[src/rtl/seq_divider_pkg.sv]
// Shared definitions for the sequential restoring divider.
package seq_divider_pkg;

    // Default operand/result width; legal range is 2..16.
    localparam int unsigned DEFAULT_WIDTH = 4;

    // FSM encoding; 2'd3 is unreachable and recovers to idle.
    typedef enum logic [1:0] {
        StIdle = 2'd0,
        StCalc = 2'd1,
        StDone = 2'd2
    } state_t;

endpackage

[src/rtl/seq_divider_div_step.sv]
// Combinational single restoring-division step: shift {R,Q} left by one,
// trial-subtract B, keep the difference and set the quotient bit if it is
// non-negative, otherwise restore.
module div_step
    import seq_divider_pkg::*;
#(
    parameter int unsigned WIDTH = DEFAULT_WIDTH
) (
    input  logic [WIDTH-1:0] rem,
    input  logic [WIDTH-1:0] quo,
    input  logic [WIDTH-1:0] div,
    output logic [WIDTH-1:0] next_rem,
    output logic [WIDTH-1:0] next_quo
);

    // The partial remainder is always < div, so its top bit is always zero and
    // only WIDTH bits are carried between steps; the trial subtraction still
    // runs WIDTH+1 bits wide.
    logic [WIDTH:0]   rem_sh;
    logic [WIDTH:0]   div_inv;
    logic [WIDTH:0]   diff;
    logic [WIDTH+1:0] carry;
    logic             nonneg;

    // Shifted remainder and inverted divisor feeding the subtractor.
    always_comb begin
        rem_sh  = {rem, quo[WIDTH-1]};
        div_inv = ~{1'b0, div};
    end

    assign carry[0] = 1'b1;

    for (genvar i = 0; i <= WIDTH; i++) begin : g_sub
        full_adder u_fa (
            .a   (rem_sh[i]),
            .b   (div_inv[i]),
            .cin (carry[i]),
            .sum (diff[i]),
            .cout(carry[i+1])
        );
    end

    // Sign bit clear and no borrow out agree while rem < div; requiring both
    // keeps a quotient bit from being set if that invariant were ever broken.
    always_comb begin
        nonneg   = ~diff[WIDTH] & carry[WIDTH+1];
        next_rem = nonneg ? diff[WIDTH-1:0] : rem_sh[WIDTH-1:0];
        next_quo = {quo[WIDTH-2:0], nonneg};
    end

endmodule

[src/rtl/seq_divider_full_adder.sv]
// One-bit full adder cell, the building block of the ripple subtractor.
module full_adder (
    input  logic a,
    input  logic b,
    input  logic cin,
    output logic sum,
    output logic cout
);

    // Plain sum/carry equations.
    always_comb begin
        sum  = a ^ b ^ cin;
        cout = (a & b) | (cin & (a ^ b));
    end

endmodule

[src/rtl/seq_divider.sv]
// Sequential restoring unsigned divider, one quotient bit per clock, with a
// start/busy/done handshake. Results are held until the next accepted start.
module seq_divider
    import seq_divider_pkg::*;
#(
    parameter int unsigned WIDTH = DEFAULT_WIDTH
) (
    input  logic             clk,
    input  logic             rst,
    input  logic             start,
    input  logic [WIDTH-1:0] dividend,
    input  logic [WIDTH-1:0] divisor,
    output logic             busy,
    output logic             done,
    output logic [WIDTH-1:0] quotient,
    output logic [WIDTH-1:0] remainder,
    output logic             div_by_zero
);

    localparam int unsigned CW = $clog2(WIDTH);

    state_t           state;
    logic [WIDTH-1:0] r_reg;
    logic [WIDTH-1:0] q_reg;
    logic [WIDTH-1:0] b_reg;
    logic [CW-1:0]    count;
    logic [WIDTH-1:0] step_rem;
    logic [WIDTH-1:0] step_quo;

    div_step #(
        .WIDTH(WIDTH)
    ) u_step (
        .rem     (r_reg),
        .quo     (q_reg),
        .div     (b_reg),
        .next_rem(step_rem),
        .next_quo(step_quo)
    );

    // FSM, iteration counter, working registers and registered outputs.
    always_ff @(posedge clk or posedge rst) begin
        if (rst) begin
            state       <= StIdle;
            r_reg       <= '0;
            q_reg       <= '0;
            b_reg       <= '0;
            count       <= '0;
            busy        <= 1'b0;
            done        <= 1'b0;
            quotient    <= '0;
            remainder   <= '0;
            div_by_zero <= 1'b0;
        end else begin
            case (state)
                StIdle, StDone: begin
                    if (start) begin
                        if (divisor != '0) begin
                            b_reg       <= divisor;
                            q_reg       <= dividend;
                            r_reg       <= '0;
                            count       <= CW'(WIDTH - 1);
                            state       <= StCalc;
                            busy        <= 1'b1;
                            done        <= 1'b0;
                            div_by_zero <= 1'b0;
                        end else begin
                            // Division by zero resolves in a single edge.
                            quotient    <= '1;
                            remainder   <= dividend;
                            div_by_zero <= 1'b1;
                            done        <= 1'b1;
                            busy        <= 1'b0;
                            state       <= StDone;
                        end
                    end
                end
                StCalc: begin
                    r_reg <= step_rem;
                    q_reg <= step_quo;
                    if (count == '0) begin
                        state     <= StDone;
                        busy      <= 1'b0;
                        done      <= 1'b1;
                        quotient  <= step_quo;
                        remainder <= step_rem;
                    end else begin
                        count <= count - 1'b1;
                    end
                end
                default: begin
                    state <= StIdle;
                    busy  <= 1'b0;
                    done  <= 1'b0;
                end
            endcase
        end
    end

endmodule

[config.mk]
export PLATFORM = asap7
export DESIGN_NAME = seq_divider
export DESIGN_NICKNAME = d
export VERILOG_FILES = /design/src/rtl/seq_divider_pkg.sv /design/src/rtl/seq_divider_div_step.sv /design/src/rtl/seq_divider_full_adder.sv /design/src/rtl/seq_divider.sv
export SDC_FILE = /design/constraint.sdc
export NUM_CORES = 1
export LEC_CHECK = 0
export ABC_AREA = 1
export ABC_CLOCK_PERIOD_IN_PS = 320
export BUFFER_PORTS_ARGS = -buffer_cell BUFx3_ASAP7_75t_R
export CAP_MARGIN = 20
export CELL_PAD_IN_SITES_DETAIL_PLACEMENT = 1
export CELL_PAD_IN_SITES_GLOBAL_PLACEMENT = 1
export CORE_ASPECT_RATIO = 1.25
export CORE_MARGIN = 1
export CORE_UTILIZATION = 45
export CORNER = BC
export CTS_CLUSTER_SIZE = 10
export DETAILED_ROUTE_END_ITERATION = 10
export GPL_TIMING_DRIVEN = 1
export PLACE_DENSITY = 0.84
export SKIP_LAST_GASP = 1
export SLEW_MARGIN = 0
export SYNTH_ARGS = -nofsm -noshare
export SYNTH_HDL_FRONTEND = slang
export SYNTH_SLANG_ARGS = --single-unit
[constraint.sdc]
# times in ps, capacitances in fF
create_clock -name clk -period 320 [get_ports clk]
set_input_delay 80 -clock clk [delete_from_list [all_inputs] [get_ports clk]]
set_output_delay 80 -clock clk [all_outputs]
set_load 5 [all_outputs]
# Word level (Yosys, flattened, before mapping)
# Cells that the tools add are included.
[totals] reg_bits=27 latch_bits=0 ram_bits=0 romBits=0 input_bits=11 out_inout_bits=11 word_cells=87 memories=0
[classes] n_addsub=1 n_mul=0 div=0 n_lt_le_gt_ge=0 eq_ne=7 n_shift=0 muxes=31 bitwise_logic=27 reduce_logical=11
[op_table] cell="4-bit 2-to-1 mux" n=11
[op_table] cell="4-bit case mux with 2 select lines" n=4
[op_table] cell="2-bit 2-to-1 mux" n=6
[op_table] cell="1-bit bitwise AND" n=10
[op_table] cell="2-bit inequality test (second input constant)" n=5
[op_table] cell="1-bit XOR" n=9
[op_table] cell="2-bit case mux with 2 select lines" n=2
[op_table] cell="4-bit AND reduction" n=2
[op_table] cell="1-bit 2-to-1 mux" n=6
[op_table] cell="3-bit AND reduction" n=2
[op_table] cell="4-bit NOT with 5-bit output" n=1
[op_table] cell="1-bit bitwise OR" n=5
[op_table] cell="2-bit zero test" n=2
[op_table] cell="1-bit case mux with 2 select lines" n=2
[op_table] cell="2-bit AND reduction" n=2
[op_table] cell="4-bit nonzero test" n=1
[op_table] cell="2-bit by 1-bit == test with 1-bit output (second input constant)" n=1
[op_table] cell="2-bit == test (second input constant)" n=1
[op_table] cell="1-bit NOT" n=2
[op_table] cell="2-bit nonzero test" n=1
[op_table] cell="2-bit OR reduction" n=1
[op_table] cell="2-bit by 1-bit subtractor with 2-bit output (second input constant)" n=1

# Depth between registers and ports, before layout
# Gate-level depths: netlist (run 1).
[depth] depth_word=15 ltp_mapped=11 ltp_nobuf=11

# Modules after synthesis
# A second synthesis (run 1) with hierarchy kept.
[unflattened] hier_cells=187 area_unflattened_um2=24.319
[by_module_without_submodules] module="seq_divider" n_inst=1 cells_per_inst=146 area_per_inst_um2=19.741 seq_area_each_um2=9.477
[by_module_without_submodules] module="div_step" n_inst=1 cells_per_inst=26 area_per_inst_um2=2.829 seq_area_each_um2=0.000
[by_module_without_submodules] module="full_adder" n_inst=5 cells_per_inst=3 area_per_inst_um2=0.350 seq_area_each_um2=0.000

# Worst setup path after synthesis (run 1)
# No wires, ideal clock.
[synth_path] path_type="reg2reg" from="reg q_reg[3]" to="reg remainder[1]" setup_time_ps=15.2 arrival_time_ps=246.9 t_required_ps=304.8 slack_ps=57.9 stages_incl_launch_ff=12 path_buffers=0 path_cell_list="DFFASRHQNx1 > INVx1 > NOR2x1 > FAx1 > INVx1 > FAx1 > FAx1 > XOR2x2 > NAND2x1 > NAND2x1 > AOI21x1 > AOI21x1"
[synth_between] elab_chain_cells=14
[synth_lines] item="start, declared" line="seq_divider.sv:24" rtl="logic [WIDTH-1:0] q_reg;"
[synth_lines] item="start signal, assigned" line="seq_divider.sv:59" rtl="q_reg <= dividend;"
[synth_lines] item="start signal, assigned" line="seq_divider.sv:79" rtl="q_reg <= step_quo;"
[synth_lines] item="1-bit bitwise AND or 1-bit XOR (tied branches)" line="seq_divider_full_adder.sv:13" rtl="cout = (a & b) | (cin & (a ^ b));"
[synth_lines] item="1-bit bitwise OR *" line="seq_divider_full_adder.sv:13"
[synth_lines] item="1-bit bitwise AND" line="seq_divider_full_adder.sv:13"
[synth_lines] item="1-bit bitwise OR" line="seq_divider_full_adder.sv:13"
[synth_lines] item="1-bit bitwise AND" line="seq_divider_full_adder.sv:13"
[synth_lines] item="1-bit bitwise OR" line="seq_divider_full_adder.sv:13"
[synth_lines] item="1-bit bitwise AND" line="seq_divider_full_adder.sv:13"
[synth_lines] item="1-bit bitwise OR" line="seq_divider_full_adder.sv:13"
[synth_lines] item="1-bit bitwise AND or 1-bit XOR (tied branches)" line="seq_divider_full_adder.sv:13, seq_divider_full_adder.sv:12"
[synth_lines] item="1-bit bitwise OR or 1-bit NOT (tied branches)" line="seq_divider_full_adder.sv:13, seq_divider_div_step.sv:46"
[synth_lines] item="1-bit bitwise AND" line="seq_divider_div_step.sv:46" rtl="nonneg = ~diff[WIDTH] & carry[WIDTH+1];"
[synth_lines] item="4-bit 2-to-1 mux *" line="seq_divider_div_step.sv:47" rtl="next_rem = nonneg ? diff[WIDTH-1:0] : rem_sh[WIDTH-1:0];"
[synth_lines] item="4-bit 2-to-1 mux *" line="seq_divider.sv:80" rtl="if (count == '0) begin"
[synth_lines] item="4-bit case mux with 2 select lines *" line="seq_divider.sv:54" rtl="case (state)"
[synth_lines] item="end signal, assigned" line="seq_divider.sv:69" rtl="remainder <= dividend;"
[synth_lines] item="end signal, assigned" line="seq_divider.sv:85" rtl="remainder <= step_rem;"
[synth_lines] item="end, declared" line="seq_divider.sv:16" rtl="output logic [WIDTH-1:0] remainder,"
# Mark *: on every way between the ends. The rest lies on a longest branch, timed or not. The select of a mux whose other input is x is not followed.
# A chain may end at the register's enable or synchronous reset.

# Worst setup path after layout (run 1)
# Same ends and word-level chain as after synthesis.

==> summary.md, run 1 <==
| Metric | Value |
|---|---|
| Crit path DAT | 310 ps |
| Crit start category | flop |
| Post-CTS sizing | 0 |
| Headroom to the max-slew limit | 52.59% |
| Clock Root Buffer | BUFx2 |
| Post-CTS Setup Bufs | 0 |
| Deepest clock path buffer count | 2 |
| Fmax | 3485 MHz |
| M2 track demand over resource | 11.73% |
| Sequential share of power | 30.8% |
| P&R area growth vs syn | 21.73% |
| CTS Sinks | 25 |
| Worst setup margin | around 33 ps |
| Largest net degree at the start of global routing | 26 |
| Max Slew Vio Count | 0 |
| Final hold vios | 0 |
| Switching share of total power | 50.55% |
| GRT overflow | 0 |
| Maximum fanout along the worst path | 5 |
| Sequential cell area fraction in the yosys report | 45.42% |
| Yosys warns | 1 |
| WS Path Type | reg -> reg |
| Die area | 77.77 sq um |
| PortBufs | 21 |
| IO Pins | 22 |
| Antenna cell count | 0 |
| Post-Syn Instances | 145 |
| Final setup fails | 0 |
| Worst-path clk slew | 31 ps |
| Power Density | 31700 nW/um^2 |
| Core Box Area | ~44 sq um |
| Cts bufs inserted | 3 |
| Period utilisation layout | 89.68% |
| Logic pwr share | a little over three fifths |
| Placement Cell Area | 25.11 sq um |
| CTS HTree Levels | 1 |
| Crit-path slowest cell | DFFASRHQNx1 |
| DR vias/cell | around 5.4 |
| WL/cell | 1.488 um |
| Final Util | about 58% |
| Tightest Hold Check Type | reg -> reg |
| Crit path largest cell delay | 55 ps |
| Die X | between 8 and 9 um |
| # fillers | 339 |
| Critical Path End Type | flop |
| Yosys cell types | 21 |
| Most used routing layer | M3 |
| Initial Utilization | 47.32% |
| Row count | 27 |
| Total of max-cap violations | 0 |
| Setup TNS | 0 ps |
| Leakage | 11.70 nW |
| Overall routing resource usage | 6.363% |
| CTS Hold Buffers Added | 0 |
| M3 usage | 14.77% |
| Final instance area | 25.40 sq um |
| Unrepaired setup endpoints after global routing | no |
| Ordered list of cells on the worst path | INVx1 > NOR2x1 > FAx1 > INVx1 > FAx1 > FAx1 > XOR2x2 > NAND2x1 > NAND2x1 > AOI21x1 > AOI21x1 |
| DR pass1 iterations | 2 |
| M4 usage | between 2 and 2.5% |
| Post-detail-place hpwl | between 300 and 400 um |
| Worst EP required | 343 ps |
| Post-Syn Area per Cell | about 0.14 sq um |
| Drt initial violations | 21 |
| Area contributors post-synth | DFFASRHQNx1 (45%), NAND2x1 (9.2%), OAI21x1 (8.9%), AOI21x1 (8.4%), INVx1 (5.0%) |
| Yosys top cell by area | DFFASRHQNx1 |
| WL final | 366 um |
| Cell mode on critical path | FAx1 |
| Clock power frac | 6.4% |
| Status | completed |
| Layout Nets | 207 |
| CTS tree | built |
| Post-synth top area share | 45.42% |
| Die height | roughly 9.6 um |
| Post-route ant nets | 0 |
| Layout cell share with drive strength beyond 1 | a little under a quarter |
| Max VDD drop | 5.010 mV |
| Vias in the first global route | 1363 |
| Synth Cell Area | 20.86 sq um |
| Via count | about 1300 |
| Final Wtd Congestion | between 0.5 and 0.6 |
| Clock skew | 3.982 ps |
| Final worst path period need | 287.0 ps |
| First-pass GRT wire length | roughly 620 um |
| Placement Setup Slack | 40.40 ps |
| Pint | 0.0003981 W |
| Psw | between 0.0004 and 0.0005 W |
| Residual DRC | 0 |
| Slew @ Worst Pin | 151.7 ps |
| Register bit total from synthesis | 25 |
| Worst-Skew Late Latency | around 37 ps |
## critical path: cells and delay by family (launching register included)
family | cells | cell delay (ps)
fa+ha+maj | 3 | 83
flops | 1 | 55
xor+xnor | 1 | 41
simple gates | 3 | 38
buf+inv | 2 | 33
compound gates | 2 | 21
## synth_stat cells
| cell | n |
|---|---|
| AO21x1 | 4 |
| OAI21x1 | 16 |
| INVx1 | 24 |
| DFFASRHQNx1 | 25 |
| BUFx2 | 1 |
| INVx5 | 1 |
| INVx4 | 2 |
| BUFx6f | 1 |
| AOI21x1 | 15 |
| NAND2x2 | 1 |
| NAND3x1 | 1 |
| AND3x1 | 2 |
| AOI22x1 | 4 |
| NOR2x2 | 1 |
| NOR2x1 | 7 |
| AND2x2 | 5 |
| FAx1 | 3 |
| OA21x2 | 7 |
| XOR2x2 | 2 |
| NAND2x1 | 22 |
| TIEHIx1 | 1 |
## stage by stage
stage | std cells | total power, W | hold slack (ps)
2_1_floorplan | 169 | 0.0006852 | 36.91
3_3_place_gp | 242 | 0.0007505 | 38.35
3_5_place_dp | 242 | 0.0007618 | 38.78
4_1_cts | 246 | 0.0008112 | 38.55
5_1_grt | 246 | 0.0008351 | 39.34
6_report | 246 | 0.0008051 | 38.51
## cell type report
cell class,instances,area [sq um],share of cell area (%)
flip-flops and latches,25,9.477,37.31
clock buffers,4,0.2916,1.148
well taps,54,1.575,6.200
repair buffers,21,1.837,7.233
tie cells,25,1.094,4.305
inverters,27,1.327,5.224
multi-input cells,90,9.798,38.58
## path summary, 6_finish.rpt
path	start	to	slack, ps	cells after the start
min reg2reg	quotient[1]$_DFFE_PP0P_	quotient[1]$_DFFE_PP0P_	39	1
min in group asynchronous	rst	count[0]$_DFFE_PP0P_	73	2
min	quotient[1]$_DFFE_PP0P_	quotient[1]$_DFFE_PP0P_	39	1
max	q_reg[3]$_DFFE_PP0P_	remainder[1]$_DFFE_PP0P_	33	11
max reg2reg	q_reg[3]$_DFFE_PP0P_	remainder[1]$_DFFE_PP0P_	33	11
max in group asynchronous	rst	r_reg[3]$_DFFE_PP0P_	220	2
## power by group through the flow
stage / combinational, W / sequential, W / clock, W
2_1_floorplan: 0.000439 / 0.000246 / 0
3_3_place_gp: 0.000500 / 0.000251 / 0
3_5_place_dp: 0.000509 / 0.000252 / 0
4_1_cts: 0.000510 / 0.000249 / 0.0000527
5_1_grt: 0.000528 / 0.000252 / 0.0000552
6_report: 0.000505 / 0.000248 / 0.0000518
## placed cells by master (no fill, tap or decap), drive strengths merged
master,n
DFFASRHQN,25
FA,3
OAI21,16
XOR2,2
TIEHI,25
NAND2,23
AND2,5
NOR2,8
AO21,4
BUF,25
OA21,7
INV,27
AOI22,4
NAND3,1
AND3,2
AOI21,15
## per-layer routing
layer  wire length (um)  vias to the layer above
M7                    0                        -
M6                    0                        0
M5                   11                        0
M4                   22                       13
M3                  205                       35
M2                  127                      772
M1                    -                      520
## cells by family after synthesis
logic type | Yosys count | share of synthesized area [%]
flops | 25 | 45.42
xor+xnor | 2 | 1.537
compound gates | 46 | 25.23
simple gates | 39 | 17.26
buf+inv | 29 | 7.407
other cells | 1 | 0.2096
fa+ha+maj | 3 | 2.935
Power figures use the tool's default switching activity.
==> run 2: changes to the inputs <==
--- a/config.mk
+++ b/config.mk
@@ -19,6 +19,7 @@
 export DETAILED_ROUTE_END_ITERATION = 10
 export GPL_TIMING_DRIVEN = 1
 export PLACE_DENSITY = 0.84
+export RECOVER_POWER = 50
 export SKIP_LAST_GASP = 1
 export SLEW_MARGIN = 0
 export SYNTH_ARGS = -nofsm -noshare
==> summary.md, run 2 (synthesis gave the netlist of run 1 again) <==
| Metric | Value |
|---|---|
| Status | completed |
| Die area | 77.77 sq um (unchanged) |
| Row count | 27 (unchanged) |
| Ordered list of cells on the worst path | INVx1 > NOR2x1 > FAx1 > INVx1 > FAx1 > FAx1 > XOR2x2 > NAND2x1 > NAND2x1 > AOI21x1 > AOI21x1 |
| Post-CTS sizing | 0 (unchanged) |
| Final instance area | 25.33 sq um (-0.29%) |
| Core Box Area | 44.09 sq um (unchanged) |
| Final worst path period need | 287.9 ps (+0.9305 ps) |
| CTS HTree Levels | 1 (unchanged) |
| Total of max-cap violations | 0 (unchanged) |
| CTS tree | built |
| Psw | 0.0004054 W (-0.40%) |
| Pint | 0.0004000 W (+0.49%) |
| Logic pwr share | 62.9% (about the same) |
| Unrepaired setup endpoints after global routing | no |
| Max Slew Vio Count | 0 (unchanged) |
| Crit-path slowest cell | DFFASRHQNx1 |
| Most frequent cells in the layout | DFFASRHQNx1 (25), TIEHIx1 (25), INVx1 (24) |
| Largest net degree at the start of global routing | 26 (unchanged) |
| Setup TNS | 0 ps (unchanged) |
| WS Path Type | reg -> reg |
| Layout cell share with drive strength beyond 1 | 22.40% (-0.52 points) |
| Placement Setup Slack | 40.40 ps (unchanged) |
| Worst-path clk slew | 31 ps (about the same) |
| CTS Hold Buffers Added | 0 (unchanged) |
| Crit path largest cell delay | 55 ps (about the same) |
| Worst hold slack | 38.50 ps (-0.007300 ps) |
| Die X | 8.090 um (unchanged) |
| Post-CTS Setup Bufs | 0 (unchanged) |
| Die height | 9.613 um (unchanged) |
| P&R area growth vs syn | 21.38% |
| Final hold vios | 0 (unchanged) |
| Worst EP required | 343 ps (about the same) |
| Worst-Skew Late Latency | 37 ps (about the same) |
| WL/cell | 1.492 um (+0.27%) |
| Worst Hold Endpoint | quotient[1]$_DFFE_PP0P_ |
| Worst setup margin | 32.09 ps (-0.9305 ps) |
| Max VDD drop | 4.977 mV (-0.66%) |
| Sequential share of power | 30.7% (about the same) |
| Hold Crit Start | quotient[1]$_DFFE_PP0P_ |
| R2R cell count | 11 (unchanged) |
| Final setup fails | 0 (unchanged) |
| Clock Root Buffer | BUFx2 |
| DR vias/cell | 5.472 (+0.45%) |
| Headroom to the max-slew limit | 52.59% (about the same) |
| Clock skew | 3.936 ps (-0.04652 ps) |
| Drt initial violations | 21 (unchanged) |
| Initial Utilization | 47.32% (unchanged) |
| WHS Path Cells | 1 (unchanged) |
| RR Startpoint | q_reg[3]$_DFFE_PP0P_ |
| PortBufs | 21 (unchanged) |
| Critical Path End Type | flop |
| Final Wtd Congestion | 0.5013 (unchanged) |
| Reg-to-reg endpoint | remainder[1]$_DFFE_PP0P_ |
| Vias in the first global route | 1363 (unchanged) |
| Residual DRC | 0 (unchanged) |
| WL final | 367 um (+0.27%) |
| Cts bufs inserted | 3 (unchanged) |
| Clock power frac | 6.4% (about the same) |
| Placed insts | 242 (unchanged) |
| Period utilisation layout | 89.97% (+0.29 points) |
| Overall routing resource usage | 6.363% (unchanged) |
| Power Density | 31800 nW/um^2 (+0.33%) |
| Switching share of total power | 50.33% (-0.22 points) |
| Slew @ Worst Pin | 151.7 ps (-0.01149 ps) |
| Post-detail-place hpwl | 312.2 um (unchanged) |
| Layout Cells excl Fill | 246 (unchanged) |
| Layout Nets | 207 (unchanged) |
| Flop2flop setup slack | 32 ps (about the same) |
| Placement Cell Area | 25.11 sq um (unchanged) |
| Leakage | 11.63 nW (-0.63%) |
| Deepest clock path buffer count | 2 (unchanged) |
| IO Pins | 22 (unchanged) |
| Cell mode on critical path | FAx1 |
| Tightest Hold Check Type | reg -> reg |
| Via count | 1346 (+0.45%) |
| Post-route ant nets | 0 (unchanged) |
| Crit start category | flop |
| Fmax | 3473 MHz (-0.32%) |
| GRT overflow | 0 (unchanged) |
| CTS Sinks | 25 (unchanged) |
| Crit path DAT | 311 ps (about the same) |
| DR pass1 iterations | 2 (unchanged) |
| Antenna cell count | 0 (unchanged) |
| First-pass GRT wire length | 619 um (unchanged) |
| Maximum fanout along the worst path | 5 (unchanged) |
run 2: metrics by stage:
step,power [W],util [%]
3_5_place_dp,0.0007618,56.94
3_3_place_gp,0.0007505,56.94
2_1_floorplan,0.0006852,-
6_report,0.0008054,57.44
5_1_grt,0.0008354,57.44
4_1_cts,0.0008112,57.61
run 2: how the worst max path moves through the flow:
stage | startpoint | endpoint | cells after the start
2_1_floorplan | q_reg[3]$_DFFE_PP0P_ | remainder[1]$_DFFE_PP0P_ | 11
3_3_place_gp | q_reg[3]$_DFFE_PP0P_ | remainder[1]$_DFFE_PP0P_ | 11
3_5_place_dp | q_reg[3]$_DFFE_PP0P_ | remainder[1]$_DFFE_PP0P_ | 11
4_1_cts | q_reg[3]$_DFFE_PP0P_ | remainder[1]$_DFFE_PP0P_ | 11
5_1_grt | q_reg[3]$_DFFE_PP0P_ | remainder[1]$_DFFE_PP0P_ | 11
6_report | q_reg[3]$_DFFE_PP0P_ | remainder[1]$_DFFE_PP0P_ | 11
run 2: layer usage:
metal | global-route usage, % | up-vias | routed length, um
M7 | 0 | - | 0
M4 | 2.165 | 13 | 23
M1 | - | 520 | -
M5 | 2.052 | 0 | 11
M2 | 11.73 | 776 | 127
M3 | 14.77 | 37 | 205
M6 | 0 | 0 | 0
run 2: cell type report:
| cell class | instances | area, sq um |
|---|---|---|
| flip-flops and latches | 25 | 9.477 |
| fillers | 341 | 18.76 |
| tie cells | 25 | 1.094 |
| repair buffers | 21 | 1.823 |
| inverters | 27 | 1.327 |
| multi-input cells | 90 | 9.739 |
| clock buffers | 4 | 0.2916 |
| well taps | 54 | 1.575 |
run 2: worst max-delay path: cells and delay by family, from the launching register on:
family | cells | cell delay (ps)
xor+xnor | 1 | 41
simple gates | 3 | 38
flops | 1 | 55
buf+inv | 2 | 33
fa+ha+maj | 3 | 83
compound gates | 2 | 22
run 2: power by group through the flow:
stage / Combinational [W] / Clock, W / Sequential, W
2_1_floorplan: 0.000439 / 0 / 0.000246
3_3_place_gp: 0.000500 / 0 / 0.000251
3_5_place_dp: 0.000509 / 0 / 0.000252
4_1_cts: 0.000510 / 0.0000527 / 0.000249
5_1_grt: 0.000530 / 0.0000552 / 0.000251
6_report: 0.000506 / 0.0000518 / 0.000247
==> run 3: changes to the inputs <==
--- a/config.mk
+++ b/config.mk
@@ -5,7 +5,6 @@
 export SDC_FILE = /design/constraint.sdc
 export NUM_CORES = 1
 export LEC_CHECK = 0
-export ABC_AREA = 1
 export ABC_CLOCK_PERIOD_IN_PS = 320
 export BUFFER_PORTS_ARGS = -buffer_cell BUFx3_ASAP7_75t_R
 export CAP_MARGIN = 20
@@ -13,12 +12,12 @@
 export CELL_PAD_IN_SITES_GLOBAL_PLACEMENT = 1
 export CORE_ASPECT_RATIO = 1.25
 export CORE_MARGIN = 1
-export CORE_UTILIZATION = 45
+export CORE_UTILIZATION = 35
 export CORNER = BC
 export CTS_CLUSTER_SIZE = 10
 export DETAILED_ROUTE_END_ITERATION = 10
 export GPL_TIMING_DRIVEN = 1
-export PLACE_DENSITY = 0.84
+export PLACE_DENSITY = 0.7
 export RECOVER_POWER = 50
 export SKIP_LAST_GASP = 1
 export SLEW_MARGIN = 0
==> summary.md, run 3 <==
| Metric | Value |
|---|---|
| Status | completed |
| Fraction of registers with async set/reset | 100.0% (unchanged) |
| Post-CTS Setup Bufs | 0 (unchanged) |
| Antenna cell count | 0 (unchanged) |
| Residual DRC | 0 (unchanged) |
| Die area | 89.84 sq um (+16%) |
| Psw | 0.0003262 W (-20%) |
| Crit path DAT | 310 ps (about the same) |
| Yosys top cell by area | DFFASRHQNx1 |
| Crit path largest cell delay | 53 ps (-2 ps) |
| P&R area growth vs syn | 23.52% |
| Synth Cell Area | 19.52 sq um (-6.4%) |
| Yosys cell types | 29 (+38%) |
| Power Density | 31370 nW/um^2 (-1.4%) |
| WS Path Type | reg -> reg |
| M2 WL | 144 um (+13%) |
| Leakage | 10.92 nW (-6.1%) |
| Die height | 10.35 um (+7.7%) |
| Sequential share of power | 34.2% (+3.5 points) |
| Final worst path period need | 286.4 ps (-1.505 ps) |
| Post-route ant nets | 0 (unchanged) |
| Unrepaired setup endpoints after global routing | no |
| Sequential cell area fraction in the yosys report | 48.54% (+3.1 points) |
| CTS HTree Levels | 1 (unchanged) |
| Overall routing resource usage | 5.654% (-0.71 points) |
| Core Box Area | 53.80 sq um (+22%) |
| Top post-synthesis cells by count | DFFASRHQNx1 (25), INVx1 (24), AO21x1 (10) |
| CP bufs+invs | 2 (unchanged) |
| Initial Utilization | 36.29% (-11 points) |
| Top FF cell, synth | DFFASRHQNx1 |
| IO Pins | 22 (unchanged) |
| Routed M3 length | 216 um (+5.4%) |
| Deepest clock path buffer count | 2 (unchanged) |
| Worst-path clk slew | 31 ps (about the same) |
| Final setup fails | 0 (unchanged) |
| Most frequent cell after synthesis | DFFASRHQNx1 |
| Pint | 0.0004303 W (+7.6%) |
| Placed insts | 235 (-2.9%) |
| Worst hold slack | 40.47 ps (+1.971 ps) |
| Total power draw | 0.0007565 W (-6.1%) |
| Layout Cells excl Fill | 239 (-2.8%) |
| Logic pwr share | 59.0% (-3.9 points) |
| Fmax | 3492 MHz (+0.53%) |
| Worst EP required | 344 ps (about the same) |
| PortBufs | 21 (unchanged) |
| Post-detail-place hpwl | 325.6 um (+4.3%) |
| GRT overflow | 0 (unchanged) |
| Crit-path slowest cell | DFFASRHQNx1 |
| Setup TNS | 0 ps (unchanged) |
| Switching share of total power | 43.12% (-7.2 points) |
| # fillers | 349 (+2.3%) |
| Register bit total from synthesis | 25 (unchanged) |
| Most frequent cells in the layout | DFFASRHQNx1 (25), TIEHIx1 (25), INVx1 (24) |
| Cts bufs inserted | 3 (unchanged) |
| WL final | 403 um (+9.8%) |
| Final hold vios | 0 (unchanged) |
| Largest net degree at the start of global routing | 26 (unchanged) |
| Yosys warns | 1 (unchanged) |
| Die X | 8.680 um (+7.3%) |
| Total of max-cap violations | 0 (unchanged) |
| WL/cell | 1.686 um (+13%) |
| DR WL M4 | 23 um (unchanged) |
| Crit start category | flop |
| Maximum fanout along the worst path | 8 (+3) |
| Critical Path End Type | flop |
| CTS Sinks | 25 (unchanged) |
| Row count | 30 (+11%) |
| Post-Syn Area per Cell | 0.1468 sq um (+2.0%) |
| Clock skew | 3.816 ps (-0.1201 ps) |
| Vias in the first global route | 1340 (-1.7%) |
| Worst path top cell family by delay | adder cells |
| Slew @ Worst Pin | 157.0 ps (+5.275 ps) |
| Max Slew Vio Count | 0 (unchanged) |
| Post-CTS sizing | 0 (unchanged) |
| Worst-Skew Late Latency | 37 ps (about the same) |
| Area contributors post-synth | DFFASRHQNx1 (49%), INVx1 (5.4%), AO21x1 (4.5%), AOI21x1 (4.2%), OA211x2 (3.6%) |
| Ordered list of cells on the worst path | INVx1 > AND2x2 > FAx1 > INVx1 > FAx1 > FAx1 > XNOR2x2 > OR4x1 > OA211x2 > AOI21x1 |
| Post-synth top area share | 48.54% (+3.1 points) |
| Clock Root Buffer | BUFx2 |
| Drt initial violations | 34 (+62%) |
| DR pass1 iterations | 3 (+1) |
| Layout cell share with drive strength beyond 1 | 28.49% (+6.1 points) |
| Layout Nets | 194 (-6.3%) |
| Period utilisation layout | 89.50% (-0.47 points) |
| CTS tree | built |
| CTS Hold Buffers Added | 0 (unchanged) |
| Post-Syn Instances | 133 (-8.3%) |
| Tightest Hold Check Type | reg -> reg |
| Max VDD drop | 4.476 mV (-10%) |
| Headroom to the max-slew limit | 50.94% (-1.6 points) |
| Clock power frac | 6.8% (+0.4 points) |
| Final Wtd Congestion | 0.4873 (-2.8%) |
| Via count | 1428 (+6.1%) |
| DR vias/cell | 5.975 (+9.2%) |
| Cell mode on critical path | FAx1 |
| First-pass GRT wire length | 649 um (+4.8%) |
run 3: cell count changes after synthesis, sizes merged, moves of 5 or more:
| cell | before | now |
|---|---|---|
| NAND2 | 23 | 7 |
| OAI21 | 16 | 2 |
| AOI21 | 15 | 7 |
| NOR2 | 8 | 1 |
| AO21 | 4 | 10 |
| OA211 | 0 | 6 |
| AND3 | 2 | 7 |
run 3: path summary, 6_finish.rpt:
check	startpoint	endpoint	slack, ps	cells past startpoint
worst max-delay path	b_reg[0]$_DFFE_PP0P_	remainder[3]$_DFFE_PP0P_	34	10
worst min-delay path	quotient[1]$_DFFE_PP0P_	quotient[1]$_DFFE_PP0P_	40	1
worst max register to register	b_reg[0]$_DFFE_PP0P_	remainder[3]$_DFFE_PP0P_	34	10
worst min register to register	quotient[1]$_DFFE_PP0P_	quotient[1]$_DFFE_PP0P_	40	1
max in group asynchronous	rst	b_reg[0]$_DFFE_PP0P_	216	2
min in group asynchronous	rst	remainder[2]$_DFFE_PP0P_	78	2
run 3: cells by family (layout without fill, tap and decap cells):
| family | count (synthesis) | after routing | share of synthesized area (%) |
|---|---|---|---|
| compound gates | 41 | 41 | 23.82 |
| xor+xnor | 2 | 2 | 1.643 |
| fa+ha+maj | 3 | 3 | 3.137 |
| buf+inv | 30 | 52 | 7.991 |
| flops | 25 | 25 | 48.54 |
| other cells | 1 | 25 | 0.2240 |
| simple gates | 31 | 31 | 14.64 |
run 3: routing by layer:
layer	up-vias	share of wire, %	track usage, %
M1	513	-	-
M2	837	36	11.88
M3	59	54	12.17
M4	19	5.7	1.088
M5	0	4.7	2.287
M6	0	0	0
M7	-	0	0
run 3: power groups by stage:
| stage | Clock [W] | Sequential [W] | Combinational [W] |
|---|---|---|---|
| 5_1_grt | 0.0000558 | 0.000264 | 0.000466 |
| 2_1_floorplan | 0 | 0.000251 | 0.000383 |
| 3_5_place_dp | 0 | 0.000264 | 0.000448 |
| 6_report | 0.0000518 | 0.000259 | 0.000446 |
| 4_1_cts | 0.0000531 | 0.000260 | 0.000449 |
| 3_3_place_gp | 0 | 0.000262 | 0.000440 |
run 3: cell type report:
type	instances	area [sq um]	share of cell area (%)
clock buffers	4	0.2916	1.209
inverters	26	1.166	4.837
multi-input cells	77	8.442	35.01
flip-flops and latches	25	9.477	39.30
well taps	60	1.750	7.255
tie cells	25	1.094	4.534
repair buffers	22	1.895	7.860
run 3: per-stage QoR:
| step | area (sq um) | util, % | worst slack [ps] |
|---|---|---|---|
| floorplan | 20.57 | - | 49.67 |
| global placement | 23.85 | 44.34 | 45.47 |
| detailed placement | 23.85 | 44.34 | 39.25 |
| CTS | 24.14 | 44.88 | 34.62 |
| global route | 24.12 | 44.82 | 23.69 |
| finish | 24.12 | 44.82 | 33.59 |
